### src/rtl/wb_port_arbiter.sv
// rtl/wb_port_arbiter.sv - register-file write port arbiter between writeback and MDU result FIFO (optional WB_BYPASS_EN)
module wb_port_arbiter #(
  parameter int XLEN         = 32,
  parameter int DEPTH        = 4,
  parameter int STARVE_LIMIT = 8
) (
  input  logic                     clk,
  input  logic                     rst,
  input  logic                     RegWriteW,
  input  logic [4:0]               RdW,
  input  logic [XLEN-1:0]          ResultW,
  input  logic                     mdu_issue,
  input  logic [4:0]               mdu_issue_rd,
  input  logic                     mdu_valid,
  input  logic [4:0]               mdu_rd,
  input  logic [XLEN-1:0]          mdu_data,
  output logic                     mdu_ready,
  input  logic [4:0]               Rs1D,
  input  logic [4:0]               Rs2D,
  output logic                     stall_d,
  output logic                     wb_hold,
  output logic                     rf_we,
  output logic [4:0]               rf_rd,
  output logic [XLEN-1:0]          rf_wd,
  output logic [$clog2(DEPTH):0]   fifo_count
);

  localparam int AW = $clog2(DEPTH);
  localparam int CW = AW + 1;
  localparam logic [CW-1:0] FULL_COUNT = CW'(DEPTH);
  localparam logic [7:0]    LIMIT      = 8'(STARVE_LIMIT);

  logic [4:0]      q_rd   [DEPTH];
  logic [XLEN-1:0] q_data [DEPTH];
  logic [AW-1:0]   head, tail;
  logic [CW-1:0]   count;
  logic [31:0]     busy, busy_next;
  logic [7:0]      starve, starve_next;
  logic            active;

  logic pipe_wr, empty, full, pop, accept, push, bypass;

  assign pipe_wr   = RegWriteW && (RdW != 5'd0);
  assign empty     = (count == '0);
  assign full      = (count == FULL_COUNT);
  // active keeps mdu_ready low while reset is applied and until the first edge after release
  assign mdu_ready = active && !full;
  assign accept    = mdu_valid && mdu_ready;
  assign pop       = !pipe_wr && !empty;
`ifdef WB_BYPASS_EN
  assign bypass    = empty && !pipe_wr && accept && (mdu_rd != 5'd0);
`else
  assign bypass    = 1'b0;
`endif
  assign push      = accept && (mdu_rd != 5'd0) && !bypass;
  assign fifo_count = count;

  assign stall_d = ((Rs1D != 5'd0) && busy[Rs1D]) || ((Rs2D != 5'd0) && busy[Rs2D]);

  // Write-port mux: pipeline first, then FIFO head, then (optionally) direct MDU result
  always_comb begin
    rf_we = 1'b0;
    rf_rd = 5'd0;
    rf_wd = '0;
    if (pipe_wr) begin
      rf_we = 1'b1;
      rf_rd = RdW;
      rf_wd = ResultW;
    end else if (pop) begin
      rf_we = 1'b1;
      rf_rd = q_rd[head];
      rf_wd = q_data[head];
    end else if (bypass) begin
      rf_we = 1'b1;
      rf_rd = mdu_rd;
      rf_wd = mdu_data;
    end
  end

  // Scoreboard next state: completions clear, a same-cycle issue re-sets, x0 never busy
  always_comb begin
    busy_next = busy;
    if (pop)       busy_next[q_rd[head]]  = 1'b0;
    if (bypass)    busy_next[mdu_rd]      = 1'b0;
    if (mdu_issue) busy_next[mdu_issue_rd] = 1'b1;
    busy_next[0] = 1'b0;
  end

  // Starvation counter next state: count blocked drains, saturate, restart on any pop
  always_comb begin
    starve_next = starve;
    if (pop)
      starve_next = 8'd0;
    else if (!empty && pipe_wr && (starve != LIMIT))
      starve_next = starve + 8'd1;
  end

  // FIFO storage; contents are only meaningful under the count, so no reset is needed
  always_ff @(posedge clk) begin
    if (push) begin
      q_rd[tail]   <= mdu_rd;
      q_data[tail] <= mdu_data;
    end
  end

  // Control state: pointers, occupancy, scoreboard, starvation and hold request
  always_ff @(posedge clk or negedge rst) begin
    if (!rst) begin
      head    <= '0;
      tail    <= '0;
      count   <= '0;
      busy    <= '0;
      starve  <= 8'd0;
      wb_hold <= 1'b0;
      active  <= 1'b0;
    end else begin
      active <= 1'b1;
      if (push) tail <= tail + AW'(1);
      if (pop)  head <= head + AW'(1);
      case ({push, pop})
        2'b10:   count <= count + CW'(1);
        2'b01:   count <= count - CW'(1);
        default: count <= count;
      endcase
      busy    <= busy_next;
      starve  <= starve_next;
      wb_hold <= (starve_next == LIMIT);
    end
  end

endmodule

### config.mk
export PLATFORM = ihp-sg13g2
export DESIGN_NAME = wb_port_arbiter
export DESIGN_NICKNAME = d
export VERILOG_FILES = /design/src/rtl/wb_port_arbiter.sv
export SDC_FILE = /design/constraint.sdc
export NUM_CORES = 1
export LEC_CHECK = 0
export BUFFER_PORTS_ARGS = -buffer_cell sg13g2_buf_2
export CORE_MARGIN = 25
export CORE_UTILIZATION = 45
export DETAILED_ROUTE_END_ITERATION = 8
export PLACE_DENSITY = 0.65
export SETUP_SLACK_MARGIN = 0.1
export SLEW_MARGIN = 20
export SYNTH_ARGS = -nofsm -noshare
export SYNTH_HDL_FRONTEND = slang
export SYNTH_SLANG_ARGS = --single-unit
### constraint.sdc
create_clock -name clk -period 1.19 [get_ports clk]
set_input_delay 0.1785 -clock clk [delete_from_list [all_inputs] [get_ports clk]]
set_output_delay 0.1785 -clock clk [all_outputs]
set_load 0.01 [all_outputs]
==> flow_summary.ini, run 1 <==
[critical_path]
arrival_ns = 1.32
start_kind = flop
r2r_start = head[0]
crit_path_end_kind = output pin
cp_num_buf_inv = 4
worstRegToRegCells = 8
rrSetupSlack_ns = -0.19
critical_path.cell_chain = buf_8, buf_16, buf_16, mux4_1, nand3_1, o21ai_1, buf_2
crit_top_cell = buf_16
crit_fanout = 8
critPathKind = flop to output pin
cp_slowest_stage_delay_ns = 0.21
critical_path.top_delay_family = buffers and inverters
critPathSlowestCell = mux4_1
r2r_end = busy[24]
cp-startpoint = head[1]
crit_required_ns = 1.01

[run]
maxCapViolations = 0

[timing]
min_period_ns = 1.50
rsz0062_at_grt = true
maxSlewHeadroom_pct = 87.5
max_freq_ghz = 0.667
finalWorstSetupSlack_ns = -0.309
hold-worst-slack_ns = 0.0290
fanout_violations = 1
worst_slew_pin_slew_ns = 0.313
fin_skew_ns = 0.0126
hold_viol_final = 0
post-route-period-util_pct = 126
setup_viol = 224
slew_viol_final = 0

[global_route]
antenna_found_initial = 0
grt_usage_pct = 7.52
grt_pass1_wl_um = 54500
grt_overflow = 0
grt_max_degree = 17
grt_pass1_vias = 7906

[logic_synthesis]
syn_inst = 796
synth.avg_cell_area_um2 = 22.9
syn_area_mm2 = 0.0182
ys_types = 37
yosys_warnings = 1
ys_ff_latch = 196
ys_seq_area_share_pct = 52.7
ys.flop_type = dfrbpq_1

[power_and_ir_drop]
peakVddDrop_mv = 27.5
p_per_area_mw_per_mm2 = 1230
p_leak_nw = 1130
finalPower_w = 0.0311

[drt]
metal2_length_um = 19200
drt-initial-drc-count = 338
antenna_left = 0
first_pass_iters = 4
vias = 7355
drc = 0
wl_metal3_um = 16700
metal4RoutedLength_um = 566
totalWireLength_um = 36500
routed_via_density = 5.70
post_drt_wl_per_cell_um = 28.3

[hold_path]
min_path_cells = 2
holdCritStartpoint = mdu_data[9]
whs_endpoint = q_data[0][9]
hp-class = input port to flop

[cells_and_area]
n_antenna_cell = 0
syn2layout_area_growth_pct = 38.7
layout-drive-gt1-share_pct = 26.8
fin_nets = 1382
fin_cells = 1291
final_util_pct = 64.0

[floorplan]
die_area_mm2 = 0.0631
rows = 52
dieHeight_um = 251
die_w_um = 251
taps = 0
io_pins = 138
core_mm2 = 0.0394
start_util_pct = 46.2

[placement]
io_buffers = 137
placedCellCount = 1157
dp_hpwl_um = 27300
globalplace.congestion = 0.514

[clock_tree]
tritoncts = done
insertion_delay_ns = 0.38
clock_path_buffers = 3
cts_num_sinks = 196
cts.htree.levels = 5
cts_inserted_buffers = 49
cts_root_buffer = buf_8
clk_pin_slew_worst_paths_ns = 0.03

[run_status]
status = finished, violations left
violations = fanout limit, setup timing
## layout make-up
class,instances,area [um^2]
Fill cell,1803,14200
Sequential cell,196,9630
Multi-Input combinational cell,484,7380
Timing Repair Buffer,357,5350
Clock buffer,50,1510
Tie cell,149,1080
Inverter,51,283
Clock inverter,4,21.8
## worst max-delay path by stage
stage | slack, ns | cells after the start | endpoint
2_1_floorplan | -0.04 | 9 | q_data[0][0]
3_3_place_gp | -0.20 | 8 | q_data[0][4]
3_5_place_dp | -0.27 | 8 | q_data[0][4]
4_1_cts | -0.35 | 8 | rf_rd[2]
5_1_grt | -0.43 | 8 | rf_rd[2]
6_report | -0.31 | 7 | rf_wd[13]
## Yosys cell counts, types with 4 or more instances
library cell / n / area share [%]
mux2_1: 159 / 16
buf_8: 7 / 0.91
a221oi_1: 4 / 0.32
mux4_1: 45 / 9.4
a22oi_1: 8 / 0.48
xor2_1: 4 / 0.32
nand3_1: 42 / 2.1
nand2_1: 20 / 0.80
nor2b_1: 8 / 0.40
o21ai_1: 108 / 5.4
nor2_1: 14 / 0.56
buf_2: 19 / 0.95
inv_1: 51 / 1.5
xnor2_1: 7 / 0.56
or4_1: 4 / 0.32
dfrbpq_1: 196 / 53
nor4_1: 9 / 0.54
nand3b_1: 7 / 0.49
nand2b_1: 11 / 0.55
buf_1: 25 / 1.0
buf_16: 10 / 2.5
nor3_1: 11 / 0.55
nand4_1: 5 / 0.30
## registers in the layout, indices dropped and copies added (netlist names)
signal / flops
busy: 31
fifo_count: 3
q_rd: 20
active: 1
head: 2
tail: 2
starve: 8
wb_hold: 1
q_data: 128
## what timing repair did
| item | 4_1_cts | 5_1_grt |
|---|---|---|
| setup buffers | 40 | 18 |
| gates resized for setup | 104 | 59 |
| setup endpoints to repair | 230 | 234 |
| hold endpoints to repair | 38 | 18 |
| hold buffers | 16 | 6 |
| pin swaps | 47 | 18 |
## layout by cell type, fill, tap and decap left out, drive strengths merged, types with 12 or more instances in the layout
master / n
buf: 385
dfrbpq: 196
mux2: 159
tiehi: 149
o21ai: 108
inv: 55
mux4: 45
nand3: 42
dlygate4sd3: 22
nand2: 22
nor2: 16
nand2b: 12
nor3: 12
## kinds of logic (layout without fill, tap and decap cells)
group / after synthesis / count (layout) / synth area share, %
buffers and inverters: 115 / 462 / 7.11
xor gates and xnor gates: 11 / 11 / 0.877
muxes: 204 / 204 / 25.3
other: 1 / 149 / 0.0399
and+or+nand+nor: 144 / 144 / 7.45
DFF: 196 / 196 / 52.7
AOI/OAI and AO/OA: 125 / 125 / 6.52
## where the power goes
group	switching [W]	internal, W	total, W
clock network	0.00199	0.00401	0.00600
logic	0.00380	0.00680	0.0106
registers	0.00123	0.0133	0.0145
## per-stage QoR
step / worst slack [ns] / TNS, ns / instance area (um^2)
floorplan: -0.0402 / -3.73 / 19500
global route: -0.431 / -51.79 / 25300
global placement: -0.201 / -21.63 / 21300
finish: -0.309 / -30.81 / 25300
CTS: -0.350 / -23.91 / 24400
detailed placement: -0.274 / -30.96 / 21300
## metal layers
| layer | up-vias | global-route usage [%] | share of wire, % |
|---|---|---|---|
| Metal2 | 3353 | 17.9 | 53 |
| Metal5 | - | 0 | 0.21 |
| Metal3 | 75 | 12.7 | 46 |
| Metal4 | 2 | 0 | 1.5 |
| Metal1 | 3925 | - | - |
Power figures use the tool's default switching activity.
==> inputs of run 2 (changes only) <==
CTS_BUF_LIST = sg13g2_buf_8   (was default)
==> run 2 against run 1 <==
  * The flow still finishes with violations (fanout limit, setup timing)
  * Global-route usage barely moved
  * Clock power fell by 19%
  * Sequential share of layout area rose by 1.5 points
  * Clock-buffer cell count fell by 1
  * Maximum frequency rose by 3.8%
  * Worst setup slack improved by 0.054 ns
  * Non-clock buffer count fell by 24
  * Via count fell by 1.5%
  * Cell area fell by 3.7%
  * Combinational power barely moved
  * Clock skew fell by 0.0064 ns
==> flow_summary.ini, run 2 (synthesis results as in run 1) <==
[run_status]
status = finished, violations left
violations = fanout limit, setup timing

[floorplan]
io_pins = 138
die_area_mm2 = 0.0631
rows = 52
die_w_um = 251
core_mm2 = 0.0394
taps = 0
start_util_pct = 46.2
dieHeight_um = 251

[critical_path]
critical_path.cell_chain = buf_8, buf_16, buf_16, mux4_1, nand3_1, o21ai_1, buf_2
critPathKind = flop to output pin
start_kind = flop
cp_num_buf_inv = 4
crit_required_ns = 1.01
crit_path_end_kind = output pin
crit_top_cell = buf_16
cp_slowest_stage_delay_ns = 0.21
arrival_ns = 1.27
critical_path.top_delay_family = buffers and inverters
crit_fanout = 8
critPathSlowestCell = mux4_1

[global_route]
grt_pass1_wl_um = 54200
antenna_found_initial = 0
grt_pass1_vias = 7814
metal4_usage_pct = 0
grt_overflow = 0
use_metal2_pct = 17.8
grt_usage_pct = 7.48
use_metal3_pct = 12.6
grt_max_degree = 17
grt.busiest_layer = Metal2

[drt]
post_drt_wl_per_cell_um = 28.5
wl_metal3_um = 16600
drt-initial-drc-count = 315
metal2_length_um = 19000
routed_via_density = 5.72
totalWireLength_um = 36100
metal4RoutedLength_um = 439
drc = 0
antenna_left = 0
vias = 7247
first_pass_iters = 4

[cells_and_area]
final_area_mm2 = 0.0243
fin_nets = 1358
fillers = 1910
syn2layout_area_growth_pct = 33.6
final_cell_mix = dfrbpq_1 (182), mux2_1 (159), buf_2 (159)
layout-drive-gt1-share_pct = 26.6
final_util_pct = 61.7
layout_commonest_cell = dfrbpq_1
top_register = q_data
n_antenna_cell = 0
reg_top3 = q_data x128, busy x31, q_rd x20
largest_register_ffs = 128

[clock_tree]
clock_path_buffers = 3
cts_num_sinks = 196
cts_root_buffer = buf_8
tritoncts = done
cts.htree.levels = 5
clk_pin_slew_worst_paths_ns = 0.03
insertion_delay_ns = 0.31
cts_inserted_buffers = 49
hold_buffers = 0

[placement]
place_area_mm2 = 0.0213
io_buffers = 137
dp_hpwl_um = 27300
globalplace.congestion = 0.514

[power_and_ir_drop]
peakVddDrop_mv = 18.0
p_leak_nw = 1160
finalPower_w = 0.0296
p_per_area_mw_per_mm2 = 1220

[timing]
worst_slew_pin_slew_ns = 0.312
fanout_violations = 1
setup_viol = 225
rsz0062_at_grt = true
max_freq_ghz = 0.692
hold_viol_final = 0
finalWorstSetupSlack_ns = -0.255
hold-worst-slack_ns = 0.0868
min_period_ns = 1.45
maxSlewHeadroom_pct = 87.6
post-route-period-util_pct = 121
fin_skew_ns = 0.00621
tns_ns = -31.64
slew_viol_final = 0

[run]
maxCapViolations = 0

[hold_path]
hp-class = input port to flop
==> run 2: cell type report <==
cell class              count  area, um^2  area share (%)
flip-flops and latches    196        9630            39.6
clock inverters             5        27.2           0.112
clock buffers              49        1160            4.75
repair buffers            333        4780            19.7
multi-input cells         484        7360            30.3
tie cells                 149        1080            4.45
inverters                  51         285            1.17
==> run 2: stage by stage <==
step,setup slack [ns],instances
after floorplan,-0.0402,944
after global placement,-0.201,1155
after detailed placement,-0.274,1157
after CTS,-0.271,1249
after global routing,-0.342,1267
final,-0.255,1267
==> run 2: path summary, 6_finish.rpt <==
| check | from | end | slack, ns | cells after the start |
|---|---|---|---|---|
| hold / removal | mdu_data[31] | q_data[1][31] | 0.09 | 2 |
| setup reg to reg | head[0] | busy[24] | -0.20 | 8 |
| max in group asynchronous | rst | busy[12] | 0.71 | 3 |
| setup / recovery | head[1] | rf_wd[13] | -0.26 | 7 |
| hold reg to reg | busy[23] | busy[23] | 0.31 | 2 |
| min in group asynchronous | rst | busy[31] | 0.13 | 1 |
==> run 2: what timing repair did <==
action	CTS	global route
resized for setup	93	47
pin swaps	49	20
endpoints found under the setup margin	228	232
setup buffers	38	18
==> run 2: power by group <==
part           switching (W)  total (W)  internal, W
Clock                0.00181    0.00484      0.00303
Combinational        0.00374     0.0103      0.00657
Sequential           0.00123     0.0145       0.0133
==> run 2: layer usage <==
layer | up-vias | part of all wire (%)
Metal1 | 3868 | -
Metal2 | 3296 | 53
Metal3 | 83 | 46
Metal4 | 0 | 1.2
Metal5 | - | 0
==> inputs of run 3 (changes only) <==
CORE_UTILIZATION = 35   (was 45)
PLACE_DENSITY = 0.52   (was 0.65)
==> run 3 against run 2 <==
  * The run still ends with fanout limit, setup timing unresolved
  * Highest routed layer unchanged
  * Via count hardly changed
  * Die area is 23% higher
  * First-iteration DRC count down 19%
  * Largest cell class unchanged
  * Maximum frequency increased by 0.27%
  * Total power about the same
  * Sequential power hardly changed
  * Cell count increased by 1.7%
  * Largest power group unchanged
  * Critical endpoint is now rf_wd[8]
  * Non-clock buffer count up 22
  * Sequential share of layout area decreased by 0.62 points
  * Global-route usage shrank 1.0 points
==> flow_summary.ini, run 3 (synthesis results as in run 1) <==
[floorplan]
taps = 0
rows = 59
dieHeight_um = 278
die_area_mm2 = 0.0773
start_util_pct = 35.9
die_w_um = 278
core_mm2 = 0.0507
io_pins = 138

[power_and_ir_drop]
finalPower_w = 0.0296
p_per_area_mw_per_mm2 = 1200
p_leak_nw = 1830
peakVddDrop_mv = 20.2

[drt]
antenna_left = 0
drt-initial-drc-count = 256
vias = 7244
metal2_length_um = 19500
routed_via_density = 5.62
drc = 0
wl_metal3_um = 18200
totalWireLength_um = 38100
metal4RoutedLength_um = 357
post_drt_wl_per_cell_um = 29.6
first_pass_iters = 4

[timing]
hold_viol_final = 0
post-route-period-util_pct = 121
setup_viol = 220
maxSlewHeadroom_pct = 88.3
fanout_violations = 1
fin_skew_ns = 0.00860
max_freq_ghz = 0.694
finalWorstSetupSlack_ns = -0.251
slew_viol_final = 0
rsz0062_at_grt = true
min_period_ns = 1.44
worst_slew_pin_slew_ns = 0.293

[critical_path]
critPathKind = flop to output pin
arrival_ns = 1.26
crit_required_ns = 1.01
crit_path_end_kind = output pin
crit_fanout = 7
start_kind = flop
worstRegToRegCells = 12

[hold_path]
hp-class = input port to flop
min_path_cells = 2

[cells_and_area]
final_area_mm2 = 0.0247
layout_commonest_cell = dfrbpq_1
syn2layout_area_growth_pct = 35.7
final_cell_mix = dfrbpq_1 (183), buf_2 (162), mux2_1 (159)
n_antenna_cell = 0
largest_register_ffs = 128
reg_top3 = q_data x128, busy x31, q_rd x20
fin_nets = 1380
top_register = q_data
fillers = 2852
layout-drive-gt1-share_pct = 27.9

[clock_tree]
clock_path_buffers = 3
clk_pin_slew_worst_paths_ns = 0.03
tritoncts = done
cts_root_buffer = buf_8
cts_num_sinks = 196
cts.htree.levels = 5
insertion_delay_ns = 0.31
cts_inserted_buffers = 49
hold_buffers = 0

[global_route]
grt_overflow = 0
grt_max_degree = 17
grt_pass1_vias = 7949
antenna_found_initial = 0
grt_pass1_wl_um = 57000
grt_usage_pct = 6.43

[placement]
place_area_mm2 = 0.0219
io_buffers = 137
dp_hpwl_um = 28600
globalplace.congestion = 0.530

[run]
maxCapViolations = 0

[run_status]
status = finished, violations left
violations = fanout limit, setup timing
==> run 3: routing by layer <==
layer	vias up	global-route usage [%]	share of wire, %
Metal5	-	0	0
Metal4	0	0.111	0.94
Metal3	58	11.2	48
Metal2	3262	14.7	51
Metal1	3924	-	-
==> run 3: final timing paths <==
kind / from / end / slack, ns
max: head[1] / rf_wd[8] / -0.25
min: mdu_data[11] / q_data[3][11] / 0.09
max reg2reg: head[1] / busy[2] / -0.18
min reg2reg: q_rd[3][2] / q_rd[3][2] / 0.28
max in group asynchronous: rst / busy[23] / 0.72
min in group asynchronous: rst / busy[12] / 0.23
==> run 3: per-stage QoR <==
| step | hold WS (ns) | setup WS (ns) | instances | setup TNS [ns] | utilization [%] |
|---|---|---|---|---|---|
| finish | 0.0861 | -0.251 | 1289 | -18.11 | 48.7 |
| global placement | 0.277 | -0.194 | 1167 | -26.71 | 43.1 |
| global route | 0.0550 | -0.363 | 1289 | -37.28 | 48.7 |
| detailed placement | 0.283 | -0.229 | 1167 | -33.95 | 43.1 |
| floorplan | 0.263 | -0.0402 | 944 | -3.73 | - |
| CTS | 0.0556 | -0.263 | 1269 | -19.60 | 47.7 |
==> run 3: area by class of cell <==
cell class / count / area [um^2] / share of cell area, %
Sequential cell: 196 / 9630 / 39.0
Timing Repair Buffer: 355 / 5140 / 20.8
Tie cell: 149 / 1080 / 4.38
Inverter: 51 / 279 / 1.13
Clock buffer: 49 / 1160 / 4.68
Multi-Input combinational cell: 484 / 7400 / 30.0
Clock inverter: 5 / 27.2 / 0.110
==> run 3: critical path: stages (launching register included) <==
cell,delay (ns)
dfrbpq_1,0.18
buf_8,0.09
buf_16,0.08
buf_16,0.07
buf_2,0.07
mux4_1,0.20
nand3_1,0.09
o21ai_1,0.05
buf_2,0.10
==> run 3: power by group <==
group,total [W],internal [W],switching [W]
Clock,0.00491,0.00303,0.00187
Combinational,0.0103,0.00650,0.00383
Sequential,0.0144,0.0132,0.00116
Total,0.0296,0.0228,0.00686
==> run 3: timing repair <==
action / in CTS / in global routing
cloned: 0 / 0
gates resized for setup: 89 / 47
pin swaps: 49 / 42
setup endpoints to repair: 224 / 230
setup buffers: 48 / 20
